Note: the PDK is modified. The flow below ran on ASAP7 with modified .lib files, in which the cells' delays, pin capacitances and power were randomly rescaled. The results are therefore not those of the original ASAP7. The other PDK files (.lef, .gds, wire RC) are unchanged.

$ cat config.mk
export PLATFORM = asap7
export DESIGN_NAME = fetch_prefetch_queue
export DESIGN_NICKNAME = d
export VERILOG_FILES = /design/src/rtl/fetch_prefetch_queue_pkg.sv /design/src/rtl/fetch_prefetch_queue_fifo.sv /design/src/rtl/fetch_prefetch_queue.sv
export SDC_FILE = /design/constraint.sdc
export NUM_CORES = 1
export LEC_CHECK = 0
export BC_NLDM_LIB_FILES = /design/modified/asap7sc7p5t_AO_RVT_FF_nldm_211120.lib /design/modified/asap7sc7p5t_INVBUF_RVT_FF_nldm_220122.lib /design/modified/asap7sc7p5t_OA_RVT_FF_nldm_211120.lib /design/modified/asap7sc7p5t_SIMPLE_RVT_FF_nldm_211120.lib /design/modified/asap7sc7p5t_SEQ_RVT_FF_nldm_220123.lib
export BUFFER_PORTS_ARGS = -buffer_cell BUFx3_ASAP7_75t_R
export CAP_MARGIN = 20
export CORE_ASPECT_RATIO = 1.2
export CORE_MARGIN = 3
export CORE_UTILIZATION = 24
export CORNER = BC
export CTS_BUF_LIST = BUFx16f_ASAP7_75t_R
export DETAILED_ROUTE_END_ITERATION = 6
export SLEW_MARGIN = 20
export SYNTH_ARGS = -nofsm -noshare
export SYNTH_HDL_FRONTEND = slang
export SYNTH_HIERARCHICAL = 1
export SYNTH_MINIMUM_KEEP_SIZE = 0
export SYNTH_SLANG_ARGS = --single-unit
$ cat constraint.sdc
# times in ps, capacitances in fF
create_clock -name clk_i -period 459 [get_ports clk_i]
set_input_delay 22.95 -clock clk_i [delete_from_list [all_inputs] [get_ports clk_i]]
set_output_delay 22.95 -clock clk_i [all_outputs]
set_load 1 [all_outputs]
$ cat src/rtl/fetch_prefetch_queue_pkg.sv
// Shared CPU front-end definitions: datapath widths, the canonical NOP and
// the fetch FSM state encoding.
package fetch_prefetch_queue_pkg;

    localparam int PC_W    = 32;
    localparam int INSTR_W = 32;

    // addi x0,x0,0
    localparam logic [INSTR_W-1:0] CPU_NOP = 32'h0000_0013;

    typedef enum logic {
        IDLE = 1'b0,
        RUN  = 1'b1
    } fetch_state_e;

endpackage

$ cat src/rtl/fetch_prefetch_queue_fifo.sv
// In-order {pc, instr} queue between the fetch handshake and IF/ID.
// The head is read straight out of the storage array, so an entry written on
// one edge is visible on the following cycle.
module fetch_fifo
    import fetch_prefetch_queue_pkg::*;
#(
    parameter int DEPTH = 4,
    parameter int WIDTH = PC_W + INSTR_W,
    localparam int AW   = $clog2(DEPTH),
    localparam int CW   = AW + 1
) (
    input  logic             clk_i,
    input  logic             rst_i,
    input  logic             push_i,
    input  logic             pop_i,
    input  logic             clear_i,
    input  logic [WIDTH-1:0] wdata_i,
    output logic             full_o,
    output logic             empty_o,
    output logic [CW-1:0]    count_o,
    output logic [WIDTH-1:0] rdata_o
);

    logic [WIDTH-1:0] mem_q [DEPTH];
    logic [AW-1:0]    wptr_q, wptr_d;
    logic [AW-1:0]    rptr_q, rptr_d;
    logic [CW-1:0]    count_q, count_d;
    logic             do_push, do_pop;

    assign full_o  = (int'(count_q) == DEPTH);
    assign empty_o = (count_q == '0);
    assign count_o = count_q;
    assign rdata_o = mem_q[rptr_q];

    assign do_push = push_i && !full_o && !clear_i;
    assign do_pop  = pop_i && !empty_o && !clear_i;

    always_comb begin
        wptr_d  = wptr_q;
        rptr_d  = rptr_q;
        count_d = count_q;
        if (clear_i) begin
            wptr_d  = '0;
            rptr_d  = '0;
            count_d = '0;
        end else begin
            if (do_push) wptr_d = wptr_q + 1'b1;
            if (do_pop)  rptr_d = rptr_q + 1'b1;
            count_d = count_q + CW'(do_push) - CW'(do_pop);
        end
    end

    always_ff @(posedge clk_i or negedge rst_i) begin
        if (!rst_i) begin
            wptr_q  <= '0;
            rptr_q  <= '0;
            count_q <= '0;
        end else begin
            wptr_q  <= wptr_d;
            rptr_q  <= rptr_d;
            count_q <= count_d;
        end
    end

    // Storage carries no reset; emptiness is tracked by count_q alone.
    always_ff @(posedge clk_i) begin
        if (do_push) mem_q[wptr_q] <= wdata_i;
    end

endmodule

$ cat src/rtl/fetch_prefetch_queue.sv
// Prefetching instruction fetch front-end: sequential req/gnt fetches, an
// in-order response queue, stall absorption and redirect with stale-drop.
module fetch_prefetch_queue
    import fetch_prefetch_queue_pkg::*;
#(
    parameter int                 DEPTH     = 4,
    parameter logic [PC_W-1:0]    RESET_PC  = 32'h0000_0000,
    parameter logic [INSTR_W-1:0] NOP_INSTR = CPU_NOP
) (
    input  logic               clk_i,
    input  logic               rst_i,
    input  logic               start_i,
    input  logic               stall_i,
    input  logic               redirect_i,
    input  logic [PC_W-1:0]    redirect_pc_i,
    output logic               imem_req_o,
    output logic [PC_W-1:0]    imem_addr_o,
    input  logic               imem_gnt_i,
    input  logic               imem_rvalid_i,
    input  logic [INSTR_W-1:0] imem_rdata_i,
    output logic               instr_valid_o,
    output logic [INSTR_W-1:0] instr_o,
    output logic [PC_W-1:0]    pc_o
);

    localparam int AW = $clog2(DEPTH);
    localparam int CW = AW + 1;

    fetch_state_e state_q, state_d;

    logic [PC_W-1:0]  fetch_pc_q, fetch_pc_d;
    logic [PC_W-1:0]  resp_pc_q, resp_pc_d;
    logic [CW-1:0]    outstanding_q, outstanding_d;
    logic [CW-1:0]    drop_cnt_q, drop_cnt_d;

    logic             running;
    logic             redirect_en;
    logic             req_fire;
    logic             push, pop;
    logic             fifo_full, fifo_empty;
    logic [CW-1:0]    fifo_count;
    logic [PC_W+INSTR_W-1:0] head;
    logic [PC_W-1:0]  redirect_tgt;

    assign running      = (state_q == RUN);
    assign redirect_en  = running && redirect_i;
    assign redirect_tgt = redirect_pc_i & ~(PC_W'(3));
    assign req_fire     = imem_req_o && imem_gnt_i;

    // FSM: state register
    always_ff @(posedge clk_i or negedge rst_i) begin
        if (!rst_i) state_q <= IDLE;
        else        state_q <= state_d;
    end

    // FSM: next state
    always_comb begin
        state_d = state_q;
        case (state_q)
            IDLE:    if (start_i) state_d = RUN;
            RUN:     state_d = RUN;
            default: state_d = IDLE;
        endcase
    end

    // FSM: outputs. Every request reserves a queue slot for its response,
    // so the queue can never overflow regardless of stalls.
    always_comb begin
        imem_req_o  = running && !redirect_i &&
                      ((int'(fifo_count) + int'(outstanding_q)) < DEPTH);
        imem_addr_o = fetch_pc_q;
    end

    // Counters. On redirect, everything still in flight after this edge is
    // stale, which is exactly the next outstanding count.
    always_comb begin
        fetch_pc_d    = fetch_pc_q;
        resp_pc_d     = resp_pc_q;
        outstanding_d = outstanding_q + CW'(req_fire) - CW'(imem_rvalid_i);
        drop_cnt_d    = drop_cnt_q;
        push          = 1'b0;
        if (redirect_en) begin
            fetch_pc_d = redirect_tgt;
            resp_pc_d  = redirect_tgt;
            drop_cnt_d = outstanding_d;
        end else begin
            if (req_fire) fetch_pc_d = fetch_pc_q + 32'd4;
            if (imem_rvalid_i) begin
                if (drop_cnt_q != '0) begin
                    drop_cnt_d = drop_cnt_q - 1'b1;
                end else begin
                    push      = 1'b1;
                    resp_pc_d = resp_pc_q + 32'd4;
                end
            end
        end
    end

    always_ff @(posedge clk_i or negedge rst_i) begin
        if (!rst_i) begin
            fetch_pc_q    <= RESET_PC;
            resp_pc_q     <= RESET_PC;
            outstanding_q <= '0;
            drop_cnt_q    <= '0;
        end else begin
            fetch_pc_q    <= fetch_pc_d;
            resp_pc_q     <= resp_pc_d;
            outstanding_q <= outstanding_d;
            drop_cnt_q    <= drop_cnt_d;
        end
    end

    assign pop = !fifo_empty && !stall_i && !redirect_en;

    fetch_fifo #(
        .DEPTH (DEPTH),
        .WIDTH (PC_W + INSTR_W)
    ) u_fifo (
        .clk_i   (clk_i),
        .rst_i   (rst_i),
        .push_i  (push),
        .pop_i   (pop),
        .clear_i (redirect_en),
        .wdata_i ({resp_pc_q, imem_rdata_i}),
        .full_o  (fifo_full),
        .empty_o (fifo_empty),
        .count_o (fifo_count),
        .rdata_o (head)
    );

    assign instr_valid_o = !fifo_empty;
    assign instr_o       = fifo_empty ? NOP_INSTR : head[INSTR_W-1:0];
    assign pc_o          = fifo_empty ? '0 : head[PC_W+INSTR_W-1:INSTR_W];

    a_no_spurious_rvalid: assert property (@(posedge clk_i) disable iff (!rst_i)
        imem_rvalid_i |-> (outstanding_q != '0));
    a_count_bound: assert property (@(posedge clk_i) disable iff (!rst_i)
        int'(fifo_count) <= DEPTH);
    a_no_overflow: assert property (@(posedge clk_i) disable iff (!rst_i)
        push |-> !fifo_full);

endmodule

$ cat asap7_excerpts/config.mk
# From asap7/config.mk (excerpt)
# The design's config.mk overrides what is set with ?=.
export DONT_USE_CELLS          = *x1p*_ASAP7* *xp*_ASAP7*
export DONT_USE_CELLS          += SDF* ICG*
export IO_PLACER_H             ?= M4
export IO_PLACER_V             ?= M5
export MIN_ROUTING_LAYER       ?= M2
export MIN_CLK_ROUTING_LAYER   ?= M4
export MAX_ROUTING_LAYER       ?= M7
$ cat asap7_excerpts/tech.lef
# From asap7/lef/asap7_tech_1x_201209.lef (excerpt)
LAYER M1
  TYPE ROUTING ;
  DIRECTION VERTICAL ;
  PITCH 0.036 ;
  WIDTH 0.018 ;
END M1
LAYER M2
  TYPE ROUTING ;
  DIRECTION HORIZONTAL ;
  WIDTH 0.018 ;
  PITCH 0.045 0.036 ;
END M2
LAYER M3
  TYPE ROUTING ;
  DIRECTION VERTICAL ;
  PITCH 0.036 ;
  WIDTH 0.018 ;
END M3
LAYER M4
  TYPE ROUTING ;
  DIRECTION HORIZONTAL ;
  PITCH 0.048 ;
  WIDTH 0.024 ;
END M4
LAYER M5
  TYPE ROUTING ;
  DIRECTION VERTICAL ;
  PITCH 0.048 ;
  WIDTH 0.024 ;
END M5
LAYER M6
  TYPE ROUTING ;
  DIRECTION HORIZONTAL ;
  PITCH 0.064 ;
  WIDTH 0.032 ;
END M6
LAYER M7
  TYPE ROUTING ;
  DIRECTION VERTICAL ;
  PITCH 0.064 ;
  WIDTH 0.032 ;
  TYPE ROUTING ;
  DIRECTION VERTICAL ;
END M7
# From asap7/lef/asap7sc7p5t_28_R_1x_220121a.lef (excerpt)
SITE asap7sc7p5t
  CLASS CORE ;
  SIZE 0.054 BY 0.270 ;
END asap7sc7p5t
$ cat asap7_excerpts/setRC.tcl
# From asap7/setRC.tcl (excerpt)
# Resistance in kohm and capacitance in fF, per um of wire. Final timing uses extracted values instead.
set_layer_rc -layer M2 -resistance 4.62311E-02 -capacitance 1.84542E-01
set_layer_rc -layer M3 -resistance 3.63251E-02 -capacitance 1.53955E-01
set_layer_rc -layer M4 -resistance 2.03083E-02 -capacitance 1.89434E-01
set_layer_rc -layer M5 -resistance 1.93005E-02 -capacitance 1.71593E-01
set_layer_rc -layer M6 -resistance 1.18619E-02 -capacitance 1.76146E-01
set_layer_rc -layer M7 -resistance 1.25311E-02 -capacitance 1.47030E-01
set_wire_rc -signal -resistance 3.23151E-02 -capacitance 1.73323E-01
set_wire_rc -clock -resistance 5.13971E-02 -capacitance 1.44549E-01
$ cat asap7_excerpts/modified/cells.lib
/* modified .lib (not the original values) */
/* Excerpt of the modified library that the flow read. Cells: for some kinds of gate, the type with
   the most instances after synthesis of the first run. It also covers part of the worst setup path
   after synthesis of the first run. Delay tables are given for some arcs of that path, cut to the
   rows and columns near its slews and loads. Where several tables fit an arc's edges, the slowest
   sets its delay; tables that set no delay on this path are left out. Further tables are examples,
   with their first few index points only. Units and nominal conditions, the same in each file, are
   given once. Other cells, attributes and tables are omitted. */
/* /design/modified/asap7sc7p5t_AO_RVT_FF_nldm_211120.lib (modified) */
library (asap7sc7p5t_AO_RVT_FF_nldm_211120) {
  delay_model : table_lookup;
  capacitive_load_unit (1,ff);
  leakage_power_unit : "1pW";
  time_unit : "1ps";
  voltage_unit : "1V";
  nom_voltage : 0.77;
  lu_table_template (delay_template_7x7_x1) {
    variable_1 : input_net_transition;
    variable_2 : total_output_net_capacitance;
  }
  power_lut_template (power_template_7x7_x1) {
    variable_1 : input_transition_time;
    variable_2 : total_output_net_capacitance;
  }
  cell (AO21x1_ASAP7_75t_R) {
    area : 0.08748;
    leakage_power () {
      value : 136.965;
    }
    pin (Y) {
      direction : output;
      function : "(A1 * A2) + (B)";
      timing () {
        related_pin : "A1";
        timing_sense : positive_unate;
        timing_type : combinational;
        cell_rise (delay_template_7x7_x1) {
          index_1 ("5, 10");
          index_2 ("0.72, 1.44, 2.88");
          values ( \
            "12.6747, 15.0129, 19.201", \
            "13.5772, 15.9192, 20.1017" \
          );
        }
      }
      internal_power () {
        related_pin : "B";
        when : "(!A1 * !A2)";
        rise_power (power_template_7x7_x1) {
          index_1 ("5, 10");
          index_2 ("0.72, 1.44, 2.88");
          values ( \
            "0.163178, 0.170854, 0.177512", \
            "0.155342, 0.161659, 0.16855" \
          );
        }
      }
    }
    pin (A1) {
      direction : input;
      capacitance : 0.558007;
    }
    pin (A2) {
      direction : input;
      capacitance : 0.570756;
    }
    pin (B) {
      direction : input;
      capacitance : 0.571017;
    }
  }
}
/* /design/modified/asap7sc7p5t_INVBUF_RVT_FF_nldm_220122.lib (modified) */
library (asap7sc7p5t_INVBUF_RVT_FF_nldm_211120) {
  lu_table_template (delay_template_7x7_x1) {
    variable_1 : input_net_transition;
    variable_2 : total_output_net_capacitance;
  }
  cell (BUFx2_ASAP7_75t_R) {
    area : 0.0729;
    leakage_power () {
      value : 166.129;
    }
    pin (Y) {
      direction : output;
      function : "A";
    }
    pin (A) {
      direction : input;
      capacitance : 0.565501;
    }
  }
  cell (BUFx6f_ASAP7_75t_R) {
    area : 0.1458;
    pin (Y) {
      direction : output;
      function : "A";
      timing () {
        related_pin : "A";
        timing_sense : positive_unate;
        timing_type : combinational;
        cell_fall (delay_template_7x7_x1) {
          index_1 ("5, 10, 20");
          index_2 ("5.76, 11.52, 23.04");
          values ( \
            "13.4259, 16.194, 21.1046", \
            "15.1339, 17.9225, 22.8231", \
            "18.2655, 21.003, 25.9008" \
          );
        }
      }
    }
    pin (A) {
      direction : input;
      capacitance : 1.3065;
    }
  }
  cell (INVx1_ASAP7_75t_R) {
    area : 0.04374;
    leakage_power () {
      value : 62.2969;
    }
    pin (Y) {
      direction : output;
      function : "!A";
      timing () {
        related_pin : "A";
        timing_sense : negative_unate;
        timing_type : combinational;
        cell_rise (delay_template_7x7_x1) {
          index_1 ("20, 40");
          index_2 ("2.88, 5.76");
          values ( \
            "12.8594, 18.9423", \
            "17.1526, 24.4869" \
          );
        }
      }
    }
    pin (A) {
      direction : input;
      capacitance : 0.635856;
    }
  }
}
/* /design/modified/asap7sc7p5t_OA_RVT_FF_nldm_211120.lib (modified) */
library (asap7sc7p5t_OA_RVT_FF_nldm_211120) {
  lu_table_template (delay_template_7x7_x1) {
    variable_1 : input_net_transition;
    variable_2 : total_output_net_capacitance;
  }
  cell (OA211x2_ASAP7_75t_R) {
    area : 0.11664;
    leakage_power () {
      value : 157.114;
    }
    pin (Y) {
      direction : output;
      function : "(A1 * B * C) + (A2 * B * C)";
      timing () {
        related_pin : "C";
        timing_sense : positive_unate;
        timing_type : combinational;
        when : "(A1 * A2 * B)";
        cell_fall (delay_template_7x7_x1) {
          index_1 ("10, 20");
          index_2 ("1.44, 2.88, 5.76");
          values ( \
            "36.4117, 40.1171, 45.9937", \
            "40.5782, 44.2899, 50.1472" \
          );
        }
      }
    }
    pin (A1) {
      direction : input;
      capacitance : 0.535754;
    }
    pin (A2) {
      direction : input;
      capacitance : 0.564715;
    }
    pin (B) {
      direction : input;
      capacitance : 0.432647;
    }
    pin (C) {
      direction : input;
      capacitance : 0.442788;
    }
  }
}
/* /design/modified/asap7sc7p5t_SIMPLE_RVT_FF_nldm_211120.lib (modified) */
library (asap7sc7p5t_SIMPLE_RVT_FF_nldm_250407) {
  lu_table_template (delay_template_7x7) {
    variable_1 : input_net_transition;
    variable_2 : total_output_net_capacitance;
  }
  power_lut_template (power_template_7x7) {
    variable_1 : input_transition_time;
    variable_2 : total_output_net_capacitance;
  }
  cell (AND2x2_ASAP7_75t_R) {
    area : 0.08748;
    pin (Y) {
      direction : output;
      function : "(A * B)";
      timing () {
        related_pin : "B";
        timing_sense : positive_unate;
        timing_type : combinational;
        cell_rise (delay_template_7x7) {
          index_1 ("5, 10");
          index_2 ("1.44, 2.88");
          values ( \
            "16.2989, 19.1117", \
            "17.9283, 20.7288" \
          );
        }
      }
    }
    pin (A) {
      direction : input;
      capacitance : 0.542906;
    }
    pin (B) {
      direction : input;
      capacitance : 0.553931;
    }
  }
  cell (AND3x1_ASAP7_75t_R) {
    area : 0.08748;
    cell_leakage_power : 112.199;
    leakage_power () {
      value : 112.199;
    }
    pin (Y) {
      direction : output;
      function : "(A * B * C)";
      internal_power () {
        related_pin : "C";
        rise_power (power_template_7x7) {
          index_1 ("5, 10");
          index_2 ("0.72, 1.44, 2.88");
          values ( \
            "0.333155, 0.342202, 0.35312", \
            "0.323331, 0.332281, 0.343233" \
          );
        }
      }
    }
    pin (A) {
      direction : input;
      capacitance : 0.627189;
    }
    pin (B) {
      direction : input;
      capacitance : 0.587949;
    }
    pin (C) {
      direction : input;
      capacitance : 0.6196;
    }
  }
  cell (FAx1_ASAP7_75t_R) {
    area : 0.20412;
    cell_leakage_power : 191.968;
    leakage_power () {
      value : 191.968;
    }
    pin (CON) {
      direction : output;
      function : "(!A * !B) + (!A * !CI) + (!B * !CI)";
      timing () {
        related_pin : "B";
        timing_sense : negative_unate;
        timing_type : combinational;
        when : "(!A * CI)";
        cell_rise (delay_template_7x7) {
          index_1 ("10, 20");
          index_2 ("0.72, 1.44");
          values ( \
            "22.3513, 27.684", \
            "26.3929, 31.7247" \
          );
        }
      }
    }
    pin (SN) {
      direction : output;
      function : "(A * B * !CI) + (A * !B * CI) + (!A * B * CI) + (!A * !B * !CI)";
    }
    pin (A) {
      direction : input;
      capacitance : 1.40986;
    }
    pin (B) {
      direction : input;
      capacitance : 1.54697;
    }
    pin (CI) {
      direction : input;
      capacitance : 1.13939;
    }
  }
  cell (NAND2x1_ASAP7_75t_R) {
    area : 0.08748;
    cell_leakage_power : 88.3576;
    leakage_power () {
      value : 88.3576;
    }
    pin (Y) {
      direction : output;
      function : "(!A) + (!B)";
      timing () {
        related_pin : "A";
        timing_sense : negative_unate;
        timing_type : combinational;
        cell_fall (delay_template_7x7) {
          index_1 ("10, 20");
          index_2 ("1.44, 2.88, 5.76, 11.52");
          values ( \
            "12.5337, 17.084, 26.0192, 43.7713", \
            "14.6149, 19.8086, 29.0905, 46.9015" \
          );
        }
      }
    }
    pin (A) {
      direction : input;
      capacitance : 0.884764;
    }
    pin (B) {
      direction : input;
      capacitance : 0.886051;
    }
  }
  cell (NOR2x1_ASAP7_75t_R) {
    area : 0.08748;
    cell_leakage_power : 101.379;
    leakage_power () {
      value : 101.379;
    }
    pin (Y) {
      direction : output;
      function : "(!A * !B)";
      timing () {
        related_pin : "A";
        timing_sense : negative_unate;
        timing_type : combinational;
        cell_rise (delay_template_7x7) {
          index_1 ("5, 10");
          index_2 ("0.72, 1.44");
          values ( \
            "7.96274, 10.1797", \
            "9.39302, 11.6807" \
          );
        }
      }
    }
    pin (A) {
      direction : input;
      capacitance : 0.762608;
    }
    pin (B) {
      direction : input;
      capacitance : 0.772933;
    }
  }
  cell (OR3x1_ASAP7_75t_R) {
    area : 0.08748;
    cell_leakage_power : 112.122;
    leakage_power () {
      value : 112.122;
    }
    pin (Y) {
      direction : output;
      function : "(A) + (B) + (C)";
      timing () {
        related_pin : "C";
        timing_sense : positive_unate;
        timing_type : combinational;
        cell_fall (delay_template_7x7) {
          index_1 ("10, 20");
          index_2 ("1.44, 2.88");
          values ( \
            "24.8225, 29.3788", \
            "26.6318, 31.1902" \
          );
        }
      }
    }
    pin (A) {
      direction : input;
      capacitance : 0.575252;
    }
    pin (B) {
      direction : input;
      capacitance : 0.539605;
    }
    pin (C) {
      direction : input;
      capacitance : 0.568716;
    }
  }
  cell (TIEHIx1_ASAP7_75t_R) {
    area : 0.04374;
    cell_leakage_power : 1.52213;
    leakage_power () {
      value : 1.52213;
    }
    pin (H) {
      direction : output;
      function : "1";
    }
  }
  cell (XNOR2x2_ASAP7_75t_R) {
    area : 0.16038;
    cell_leakage_power : 267.051;
    leakage_power () {
      value : 267.051;
    }
    pin (Y) {
      direction : output;
      function : "(A * B) + (!A * !B)";
      timing () {
        related_pin : "B";
        timing_sense : non_unate;
        timing_type : combinational;
        cell_rise (delay_template_7x7) {
          index_1 ("5, 10");
          index_2 ("1.44, 2.88");
          values ( \
            "18.0496, 20.0726", \
            "19.3557, 21.3725" \
          );
        }
      }
    }
    pin (A) {
      direction : input;
      capacitance : 0.865792;
    }
    pin (B) {
      direction : input;
      capacitance : 0.811472;
    }
  }
}
/* /design/modified/asap7sc7p5t_SEQ_RVT_FF_nldm_220123.lib (modified) */
library (asap7sc7p5t_SEQ_RVT_FF_nldm_220123) {
  lu_table_template (delay_template_7x7) {
    variable_1 : input_net_transition;
    variable_2 : total_output_net_capacitance;
  }
  power_lut_template (passive_power_template_7x1) {
    variable_1 : input_transition_time;
  }
  cell (DFFASRHQNx1_ASAP7_75t_R) {
    area : 0.37908;
    pin (QN) {
      direction : output;
      function : "IQN";
      timing () {
        related_pin : "CLK";
        timing_sense : non_unate;
        timing_type : rising_edge;
        cell_fall (delay_template_7x7) {
          index_1 ("5, 10");
          index_2 ("1.44, 2.88");
          values ( \
            "46.9112, 54.2377", \
            "48.6944, 56.0216" \
          );
        }
      }
    }
    pin (CLK) {
      direction : input;
      capacitance : 0.402522;
    }
    pin (D) {
      direction : input;
      capacitance : 0.498743;
    }
    pin (RESETN) {
      direction : input;
      capacitance : 0.642327;
    }
    pin (SETN) {
      direction : input;
      capacitance : 0.931568;
    }
    ff (IQN,IQNN) {
      clear : "!SETN";
      clocked_on : "CLK";
      next_state : "!D";
      preset : "!RESETN";
    }
  }
  cell (DFFHQNx1_ASAP7_75t_R) {
    area : 0.2916;
    leakage_power () {
      value : 210.977;
    }
    pin (QN) {
      direction : output;
      function : "IQN";
    }
    pin (CLK) {
      direction : input;
      capacitance : 0.417608;
      internal_power () {
        when : "(!D * !QN)";
        fall_power (passive_power_template_7x1) {
          index_1 ("5, 10");
          values ( \
            "0.839429, 0.832653" \
          );
        }
      }
    }
    pin (D) {
      direction : input;
      capacitance : 0.49708;
    }
    ff (IQN,IQNN) {
      clocked_on : "CLK";
      next_state : "!D";
    }
  }
}
The following results are with the modified .lib, not the original.
**Word level (Yosys, flattened, before mapping)**

Memory sizes are Yosys's and may differ from the RTL's.
Index checks and enable logic that the tools add are counted.
W data, S select, Z words.

- Add/subtract/negate cells: 10
- $lt $le $gt $ge: 1
- Equality and inequality tests: 2
- Mux-type cells: 22
- Bitwise operators: 1
- Reduce and logical (&&, ||, !) cells: 24

Operator list:

| cell | number |
|---|---|
| $mux W32 | 7 |
| $add A32 B3 Y32 const B | 2 |
| $mux W3 | 4 |
| $logic_and A1 B1 Y1 | 10 |
| $reduce_bool A2 Y1 | 5 |
| $mux W2 | 4 |
| $add A3 B1 Y3 | 2 |
| $mux W1 | 6 |
| $sub A3 B1 Y3 | 2 |
| $logic_not A1 Y1 | 5 |
| $add A2 B1 Y2 const B | 2 |
| $add A3 B3 Y4 | 1 |
| $lt A4 B3 Y1 const B | 1 |
| $reduce_and A2 Y1 | 2 |
| $eq A3 B3 Y1 const B | 1 |
| $logic_not A3 Y1 | 1 |
| $reduce_bool A3 Y1 | 1 |
| $sub A3 B1 Y3 const B | 1 |
| $ne A2 B1 Y1 const B | 1 |
| $pmux W1 S2 | 1 |
| $not A1 Y1 | 1 |

- Register bits: 78
- RAM bits: 256
- Input port bits: 71
- Output and inout port bits: 98
- Memories kept: 1

Memory list:

| memory | words | bits a word | rd ports | clocked after memory_dff | write ports | line | RTL |
|---|---|---|---|---|---|---|---|
| u_fifo.mem_q | 4 | 64 | 1 | 0 | 1 | fetch_prefetch_queue_fifo.sv:24 | `logic [WIDTH-1:0] mem_q [DEPTH];` |

**Depth between registers and ports, before layout**

Gate-level depths: netlist of the first run.

- Depth in word-level cells: 9
- Depth in mapped cells: 15
- Gate-level depth less buffers: 12

**Cells and area by module**

Netlist of the first run, hierarchy kept.

By module, submodules not included:

| module | times used | cells an instance | area an instance (µm²) | seq. area each (µm²) |
|---|---|---|---|---|
| fetch_fifo | 1 | 1393 | 175.806 | 77.303 |
| fetch_prefetch_queue | 1 | 560 | 72.040 | 25.398 |

**Worst setup path before layout of the first run**

No wires, ideal clock.

- Kind: flip-flop to flip-flop
- From: reg state_q, in the netlist running
- To: reg u_fifo.count_q[2], in the netlist u_fifo/count_o[2]
- Setup time: 17.0 ps
- Arrival time: 383.9 ps
- Setup slack: 58.1 ps
- Stages on the path, launching flop included: 16
- Buffers on the path: 5
- Path through: DFFASRHQNx1 > INVx1 > NAND2x1 > INVx1 > BUFx2 > BUFx2 > INVx2 > OA211x2 > BUFx6f > BUFx6f > BUFx6f > OR3x1 > FAx1 > XNOR2x2 > XNOR2x2 > AND2x2

- Cells in the longest elaborated chain, start to end: 7

RTL lines:

| what | line | RTL |
|---|---|---|
| start, declared | fetch_prefetch_queue.sv:29 | `fetch_state_e state_q, state_d;` |
| start signal, assigned | fetch_prefetch_queue.sv:53 | `else state_q <= state_d;` |
| $logic_and A1 B1 Y1 * | fetch_prefetch_queue.sv:46 | `assign redirect_en = running && redirect_i;` |
| via redirect_en | fetch_prefetch_queue.sv:37 | `logic redirect_en;` |
| $mux W1 / $logic_not A1 Y1 (equally long branches) | -- |  |
| $logic_and A1 B1 Y1, on equally long branches | fetch_prefetch_queue_fifo.sv:35, fetch_prefetch_queue.sv:113 |  |
| $logic_and A1 B1 Y1, on equally long branches | fetch_prefetch_queue_fifo.sv:35, fetch_prefetch_queue_fifo.sv:36 |  |
| $add A3 B1 Y3 / $logic_and A1 B1 Y1 (equally long branches) | fetch_prefetch_queue_fifo.sv:49, fetch_prefetch_queue_fifo.sv:36 |  |
| $sub A3 B1 Y3 | fetch_prefetch_queue_fifo.sv:49 | `count_d = count_q + CW'(do_push) - CW'(do_pop);` |
| $mux W3 * | fetch_prefetch_queue_fifo.sv:42 | `if (clear_i) begin` |
| via u_fifo.count_d[2] | fetch_prefetch_queue_fifo.sv:27 | `logic [CW-1:0] count_q, count_d;` |
| end signal, assigned | fetch_prefetch_queue_fifo.sv:61 | `count_q <= count_d;` |
| end, declared | fetch_prefetch_queue_fifo.sv:27 |  |

The timed path passes the listed nets; every way through them passes the cells marked *.
A chain may end at the register's enable or synchronous reset.

**Worst setup path after layout of the first run**

- From: reg u_fifo.rptr_q[0]
- To: out instr_o[24]

- Cells in the longest elaborated chain, start to end: 2

RTL lines:

| what | line | RTL |
|---|---|---|
| start, declared | fetch_prefetch_queue_fifo.sv:26 | `logic [AW-1:0] rptr_q, rptr_d;` |
| start signal, assigned | fetch_prefetch_queue_fifo.sv:60 | `rptr_q <= rptr_d;` |
| $mem_v2 Z4 W64 | -- |  |
| via head[24] | fetch_prefetch_queue.sv:42 | `logic [PC_W+INSTR_W-1:0] head;` |
| $mux W32 | fetch_prefetch_queue.sv:132 | `assign instr_o = fifo_empty ? NOP_INSTR : head[INSTR_W-1:0];` |
| end, declared | fetch_prefetch_queue.sv:22 | `output logic [INSTR_W-1:0] instr_o,` |

The timed path passes the listed nets, and every way through them passes these cells.

**The excerpt's cells in the synthesized netlist of the first run**

Instances and area:

| library cell | number | area (µm²) |
|---|---|---|
| AO21x1 | 424 | 37.092 |
| DFFHQNx1 | 256 | 74.650 |
| INVx1 | 209 | 9.142 |
| AND3x1 | 166 | 14.522 |
| BUFx2 | 138 | 10.060 |
| NOR2x1 | 87 | 7.611 |
| AND2x2 | 79 | 6.911 |
| DFFASRHQNx1 | 74 | 28.052 |
| OA211x2 | 74 | 8.631 |
| NAND2x1 | 74 | 6.474 |
| OR3x1 | 37 | 3.237 |
| XNOR2x2 | 27 | 4.330 |
| BUFx6f | 13 | 1.895 |
| FAx1 | 2 | 0.408 |
| TIEHIx1 | 2 | 0.087 |
| other types (30) | 291 | 34.744 |
| total | 1953 | 247.845 |

**Cell delays on the worst setup path before layout of the first run**

No wires, ideal clock.

- Kind: flip-flop to flip-flop
- Clock arrival at the launching flip-flop: 0.0 ps

Arcs:

| library cell | timing arc | edges | input slew (ps) | fanout | output load (fF) | arc delay (ps) |
|---|---|---|---|---|---|---|
| DFFASRHQNx1 | CLK->QN | rise->fall | 0.0 | 4 | 2.36 | 49.8 |
| INVx1 | A->Y | fall->rise | 27.9 | 5 | 3.12 | 15.1 |
| NAND2x1 | A->Y | rise->fall | 19.7 | 8 | 4.61 | 25.3 |
| INVx1 | A->Y | fall->rise | 37.1 | 7 | 3.74 | 18.7 |
| BUFx2 | A->Y | rise->rise | 24.2 | 10 | 6.86 | 26.0 |
| BUFx2 | A->Y | rise->rise | 23.7 | 14 | 11.70 | 32.5 |
| INVx2 | A->Y | rise->fall | 37.9 | 6 | 3.33 | 10.6 |
| OA211x2 | C->Y | fall->fall | 13.1 | 3 | 2.73 | 41.0 |
| BUFx6f | A->Y | fall->fall | 18.4 | 10 | 8.49 | 19.1 |
| BUFx6f | A->Y | fall->fall | 11.0 | 10 | 13.03 | 18.9 |
| BUFx6f | A->Y | fall->fall | 14.6 | 10 | 10.07 | 18.7 |
| OR3x1 | C->Y | fall->fall | 12.2 | 1 | 1.55 | 25.6 |
| FAx1 | B->CON | fall->rise | 14.0 | 1 | 0.81 | 24.7 |
| XNOR2x2 | B->Y | rise->fall | 41.9 | 1 | 0.73 | 26.0 |
| XNOR2x2 | B->Y | fall->rise | 6.7 | 1 | 0.55 | 17.3 |
| AND2x2 | B->Y | rise->rise | 6.2 | 1 | 0.50 | 14.9 |

- Arrival time: 383.9 ps
- Required time: 442.0 ps
- Setup slack: 58.1 ps

The following results are with the modified .lib, not the original.
==> results of run 1 <==
[power breakdown]
group	leakage (µW)	switching, µW	internal (µW)	total [µW]
logic	0.220	388	575	963
registers	0.0636	133	1660	1790
clock network	0.0139	371	347	718
[metrics by stage]
step / hold WS [ps] / setup WS [ps] / total power [µW]
after floorplan: 3.34 / 58.1 / 2620
after global placement: 37.3 / 78.8 / 2740
after detailed placement: 37.9 / 75.6 / 2750
after CTS: 0.0133 / 75.0 / 3490
after global routing: 1.83 / 55.8 / 3570
final: 6.27 / 54.0 / 3480
[routing by layer]
metal,track usage (%),share of wire [%],vias to the layer above
M1,-,-,7274
M2,13.2,45,10356
M3,9.12,43,899
M4,2.02,11,55
M5,0.504,1.2,0
M6,0,0,0
M7,0,0,-
[worst max-delay path by stage]
| stage | start | endpoint |
|---|---|---|
| finish | u_fifo/rptr_q[0] | instr_o[24] |
| global route | drop_cnt_q[0] | u_fifo/mem_q[0][36] |
| CTS | drop_cnt_q[0] | u_fifo/mem_q[0][36] |
| detailed placement | drop_cnt_q[0] | u_fifo/mem_q[0][36] |
| global placement | drop_cnt_q[0] | u_fifo/mem_q[0][36] |
| floorplan | running | u_fifo/count_o[2] |
[layout make-up]
cell class,instances,area [µm²]
clock buffer,20,6.42
clock inverter,12,1.63
fill,4554,730
inverter,210,9.20
multi-input combinational,1248,123
sequential,330,103
tap,323,9.42
tie,84,3.67
timing repair buffer,412,33.6
[flip-flops by register name, indices dropped and copies added, names as in the netlist]
register        cells
outstanding_q       3
u_fifo/mem_q      256
u_fifo/wptr_q       2
u_fifo/count_o      3
u_fifo/rptr_q       2
imem_addr_o        30
resp_pc_q          30
running             1
drop_cnt_q          3
[worst register-to-register path, stage delays in order (launching register included)]
cell         delay, ps
DFFASRHQNx1         49
AND2x2              24
NAND3x1             25
OR2x2               26
INVx1               16
OA211x2             64
NAND2x2            101
BUFx3               42
OA21x2              29
[cell usage in the layout, fill, tap and decap left out, drive strengths merged, types with 27 or more instances in the layout]
cell type  count
AND2          81
AND3         166
AO21         424
AOI21        135
BUF          432
DFFASRHQN     74
DFFHQN       256
INV          219
NAND2         75
NOR2          86
OA211         74
OR3           40
OR4           31
TIEHI         74
XNOR2         27
==> metrics, run 1 <==
first-pass GRT wire length 9510 µm; num ports 169; Crit Reg-Reg Startpoint drop_cnt_q[0]; total gr overflow 0; Tightest Pin Transition 219 ps; number of port buffers 164; Tcrit/Tclk final 88.2%; Die Span Y 41.2 µm; fin util 28.4%; Hold Buf Count CTS 218; total CTS buffers 18; clk root buf BUFx16f; setup tns final 0 ps; Max Cap Viol 0; crit-path max cell delay 107 ps; vias per cell 7.04; relative slew slack 31.5%; worst reg2reg path endpoint u_fifo/mem_q[0][36]; H-tree levels 1; wire length on M2 2870 µm; Area after DPL 266 µm²; Synth Instances 1,952; Max VDD drop 3.78 mV; Clk pin slew, worst setup/hold paths 14 ps; CP Data Required Time 436 ps; hold wc startpoint imem_rdata_i[0]; initial drt markers 382; Crit. path cell count 5; Syn-to-layout area delta 16.9%; run status finished, final reports clean; power density over the cells 12,000 mW/mm²; Non-Filler Instances 2,639; Avg WL per Cell 2.45 µm; hold worst-path end u_fifo/mem_q[1][0]; TritonCTS clock tree built; largest net degree at the start of global routing 77; total track usage 5.08%; Avg Inst Size Synth 0.127 µm²; ant diodes 0; DP Wirelength 4070 µm; cell leakage power 0.298 µW; Via Count 18,584; Worst Path Buf+Inv 2; share of layout cells above drive strength 1 29.1%; Slowest cell on crit path DFFASRHQNx1; critical path type reg2out; Post-DRT Antenna Nets 0; reg2reg path depth 8; M4 WL 731 µm; Startpoint Class register; Remaining DRCs 0; Site Rows 129; final-report hold violation count 0; Routed WL 6450 µm; Mapped Area 248 µm²; max-slew violation count 0; dpl cells 2,389; hold crit path type in2reg; fin crit period 405 ps; RSZ-0062 raised after global routing no; synth warn 33; Fmax 2.47 GHz; vias in the first global route 16,264; Top delay family on crit path flip-flops; GP Congestion 0.531; die width 35.3 µm; Nets 2,377; WHS Path Cells 4; clock skew 9.62 ps; CTS resizes 0; core area 0.00102 mm²; Initial Util 24.3%; clk buf depth 3; Max FO, Critical Path 76; crit-path cells BUFx24 > OA211x2 > AO21x1 > AND2x2 > BUFx3; routed wl M3 2770 µm; Setup Viol. Count Final 0; setup bufs post-CTS 0; die area 0.00146 mm²; setup slack, reg-to-reg 71 ps; CTS sink cnt 330; Final Cell Area 290 µm²; worst skew pair latency 63 ps; Worst setup EP type output port; Pre-antenna DRT Iters 4; WP data arrival 382 ps
Power figures use the tool's default switching activity.
==> inputs of run 2 (changes only) <==
--- a/config.mk
+++ b/config.mk
@@ -12,3 +12,3 @@
 export CORE_MARGIN = 3
-export CORE_UTILIZATION = 24
+export CORE_UTILIZATION = 40
 export CORNER = BC
==> constraint.sdc (replaced) <==
# times in ps, capacitances in fF
create_clock -name clk_i -period 459 [get_ports clk_i]
set_input_delay 114.75 -clock clk_i [delete_from_list [all_inputs] [get_ports clk_i]]
set_output_delay 114.75 -clock clk_i [all_outputs]
set_load 1 [all_outputs]
The following results are with the modified .lib, not the original.
==> metrics, run 2 (synthesized netlist as in run 1, its figures left out) <==
ant diodes 0 (unchanged); Max FO, Critical Path 107 (was 76); run status finished, final reports clean (unchanged); CTS resizes 0 (unchanged); relative slew slack 27.7% (was 31.5%); Crit. path cell count 5 (unchanged); Setup Viol. Count Final 0 (unchanged); DP Wirelength 3740 µm (was 4070 µm); vias per cell 7.62 (was 7.04); Clk pin slew, worst setup/hold paths 15 ps (was 14 ps); clk buf depth 3 (unchanged); clock skew 5.83 ps (was 9.62 ps); Crit Reg-Reg Startpoint running (was drop_cnt_q[0]); fin crit period 433 ps (was 405 ps); commonest non-fill, non-tap cells in the layout 424 x AO21x1, 256 x DFFHQNx1, 213 x INVx1 (was 424 x AO21x1, 256 x DFFHQNx1, 218 x BUFx2); Remaining DRCs 0 (unchanged); worst reg2reg path endpoint u_fifo/mem_q[0][21] (was u_fifo/mem_q[0][36]); die width 28.7 µm (was 35.3 µm); Slowest cell on crit path OA211x2 (was DFFASRHQNx1); Max VDD drop 3.60 mV (was 3.78 mV); CP Capture Point instr_o[5] (was instr_o[24]); initial drt markers 527 (was 382); Pre-antenna DRT Iters 4 (unchanged); share of layout cells above drive strength 1 21.8% (was 29.1%); Routed WL 5940 µm (was 6450 µm); most common cell after layout, fill and taps aside AO21x1 (unchanged); Tcrit/Tclk final 94.4% (was 88.2%); total CTS buffers 18 (unchanged); Via Count 17,536 (was 18,584); critical path type reg2out (unchanged); Startpoint Class register (unchanged); Avg WL per Cell 2.58 µm (was 2.45 µm); Die Span Y 33.3 µm (was 41.2 µm); max-slew violation count 0 (unchanged); Fmax 2.31 GHz (was 2.47 GHz); Worst setup EP type output port (unchanged); reg2reg path depth 10 (was 8); TritonCTS clock tree built (unchanged); crit-path cells BUFx6f > OA211x2 > AO21x1 > AND2x2 > BUFx3 (was BUFx24 > OA211x2 > AO21x1 > AND2x2 > BUFx3); Biggest register u_fifo/mem_q (unchanged); Nets 2,162 (was 2,377); H-tree levels 1 (unchanged); setup tns final 0 ps (unchanged); total gr overflow 0 (unchanged); Largest register FFs 256 (unchanged); num ports 169 (unchanged); Hold Buf Count CTS 0 (was 218); hold crit path type reg2reg (was in2reg); crit-path max cell delay 69 ps (was 107 ps); CTS sink cnt 330 (unchanged); RSZ-0062 raised after global routing no (unchanged); GP Congestion 0.536 (was 0.531); Site Rows 100 (was 129); Hold WS 46.8 ps (was 6.27 ps); core area 612 µm² (was 0.00102 mm²); Post-DRT Antenna Nets 0 (unchanged); clk root buf BUFx16f (unchanged); Initial Util 40.5% (was 24.3%); Max Cap Viol 0 (unchanged); Top delay family on crit path compound AO/OA/AOI/OAI gates (was flip-flops); power density over the cells 12,500 mW/mm² (was 12,000 mW/mm²); largest net degree at the start of global routing 108 (was 77); worst skew pair latency 58 ps (was 63 ps); final-report hold violation count 0 (unchanged); Worst Path Buf+Inv 2 (unchanged); total track usage 7.18% (was 5.08%); setup bufs post-CTS 0 (unchanged); first-pass GRT wire length 8960 µm (was 9510 µm); Syn-to-layout area delta 8.76% (was 16.9%); cell leakage power 0.274 µW (was 0.298 µW); number of port buffers 164 (unchanged); die area 955 µm² (was 0.00146 mm²); Tightest Pin Transition 231 ps (was 219 ps); CP Launch Point u_fifo/rptr_q[0] (unchanged); vias in the first global route 15,816 (was 16,264); CP Data Required Time 344 ps (was 436 ps); setup slack, reg-to-reg 122 ps (was 71 ps); WP data arrival 319 ps (was 382 ps)
## run 2: how the worst min path moves through the flow
stage,slack (ps),cells past startpoint,from,end
after global placement,46,2,u_fifo/mem_q[0][44],u_fifo/mem_q[0][44]
after global routing,48,2,u_fifo/mem_q[0][30],u_fifo/mem_q[0][30]
after floorplan,45,2,u_fifo/mem_q[0][44],u_fifo/mem_q[0][44]
final,47,2,u_fifo/mem_q[3][23],u_fifo/mem_q[3][23]
after CTS,47,2,u_fifo/mem_q[0][31],u_fifo/mem_q[0][31]
after detailed placement,46,2,u_fifo/mem_q[0][63],u_fifo/mem_q[0][63]
## run 2: layout make-up
cell class,count,area [µm²]
fill,3089,343
sequential,330,103
clock buffer,19,6.09
tap,200,5.83
tie,84,3.67
multi-input combinational,1248,123
timing repair buffer,197,17.8
inverter,210,9.20
clock inverter,13,1.06
## run 2: metal layers
| layer | routed length, µm | GRT usage, % | share of wire (%) |
|---|---|---|---|
| M3 | 2790 | 14.3 | 47 |
| M6 | 0 | 0 | 0 |
| M2 | 2350 | 16.6 | 40 |
| M5 | 138 | 1.30 | 2.3 |
| M4 | 655 | 2.71 | 11 |
| M7 | 0 | 0 | 0 |
## run 2: through the flow
stage / instance area [µm²] / setup slack (ps) / util [%] / total power, µW / cells
2_1_floorplan: 251 / 15.8 / - / 2620 / 2033
6_report: 269 / 25.7 / 44.0 / 3370 / 2301
3_3_place_gp: 262 / 46.9 / 42.8 / 2730 / 2269
3_5_place_dp: 262 / 46.3 / 42.8 / 2740 / 2269
5_1_grt: 269 / 16.5 / 44.0 / 3470 / 2301
4_1_cts: 269 / 51.7 / 44.0 / 3390 / 2301
## run 2: tightest hold or removal path, stage by stage, from the launching register on
cell	delay, ps
DFFHQNx1	41
INVx1	6
AO21x1	15
## run 2: power breakdown
group | switching, µW | internal (µW) | leakage [µW]
Clock | 350 | 327 | 0.0129
Sequential | 132 | 1660 | 0.0636
Combinational | 366 | 535 | 0.198
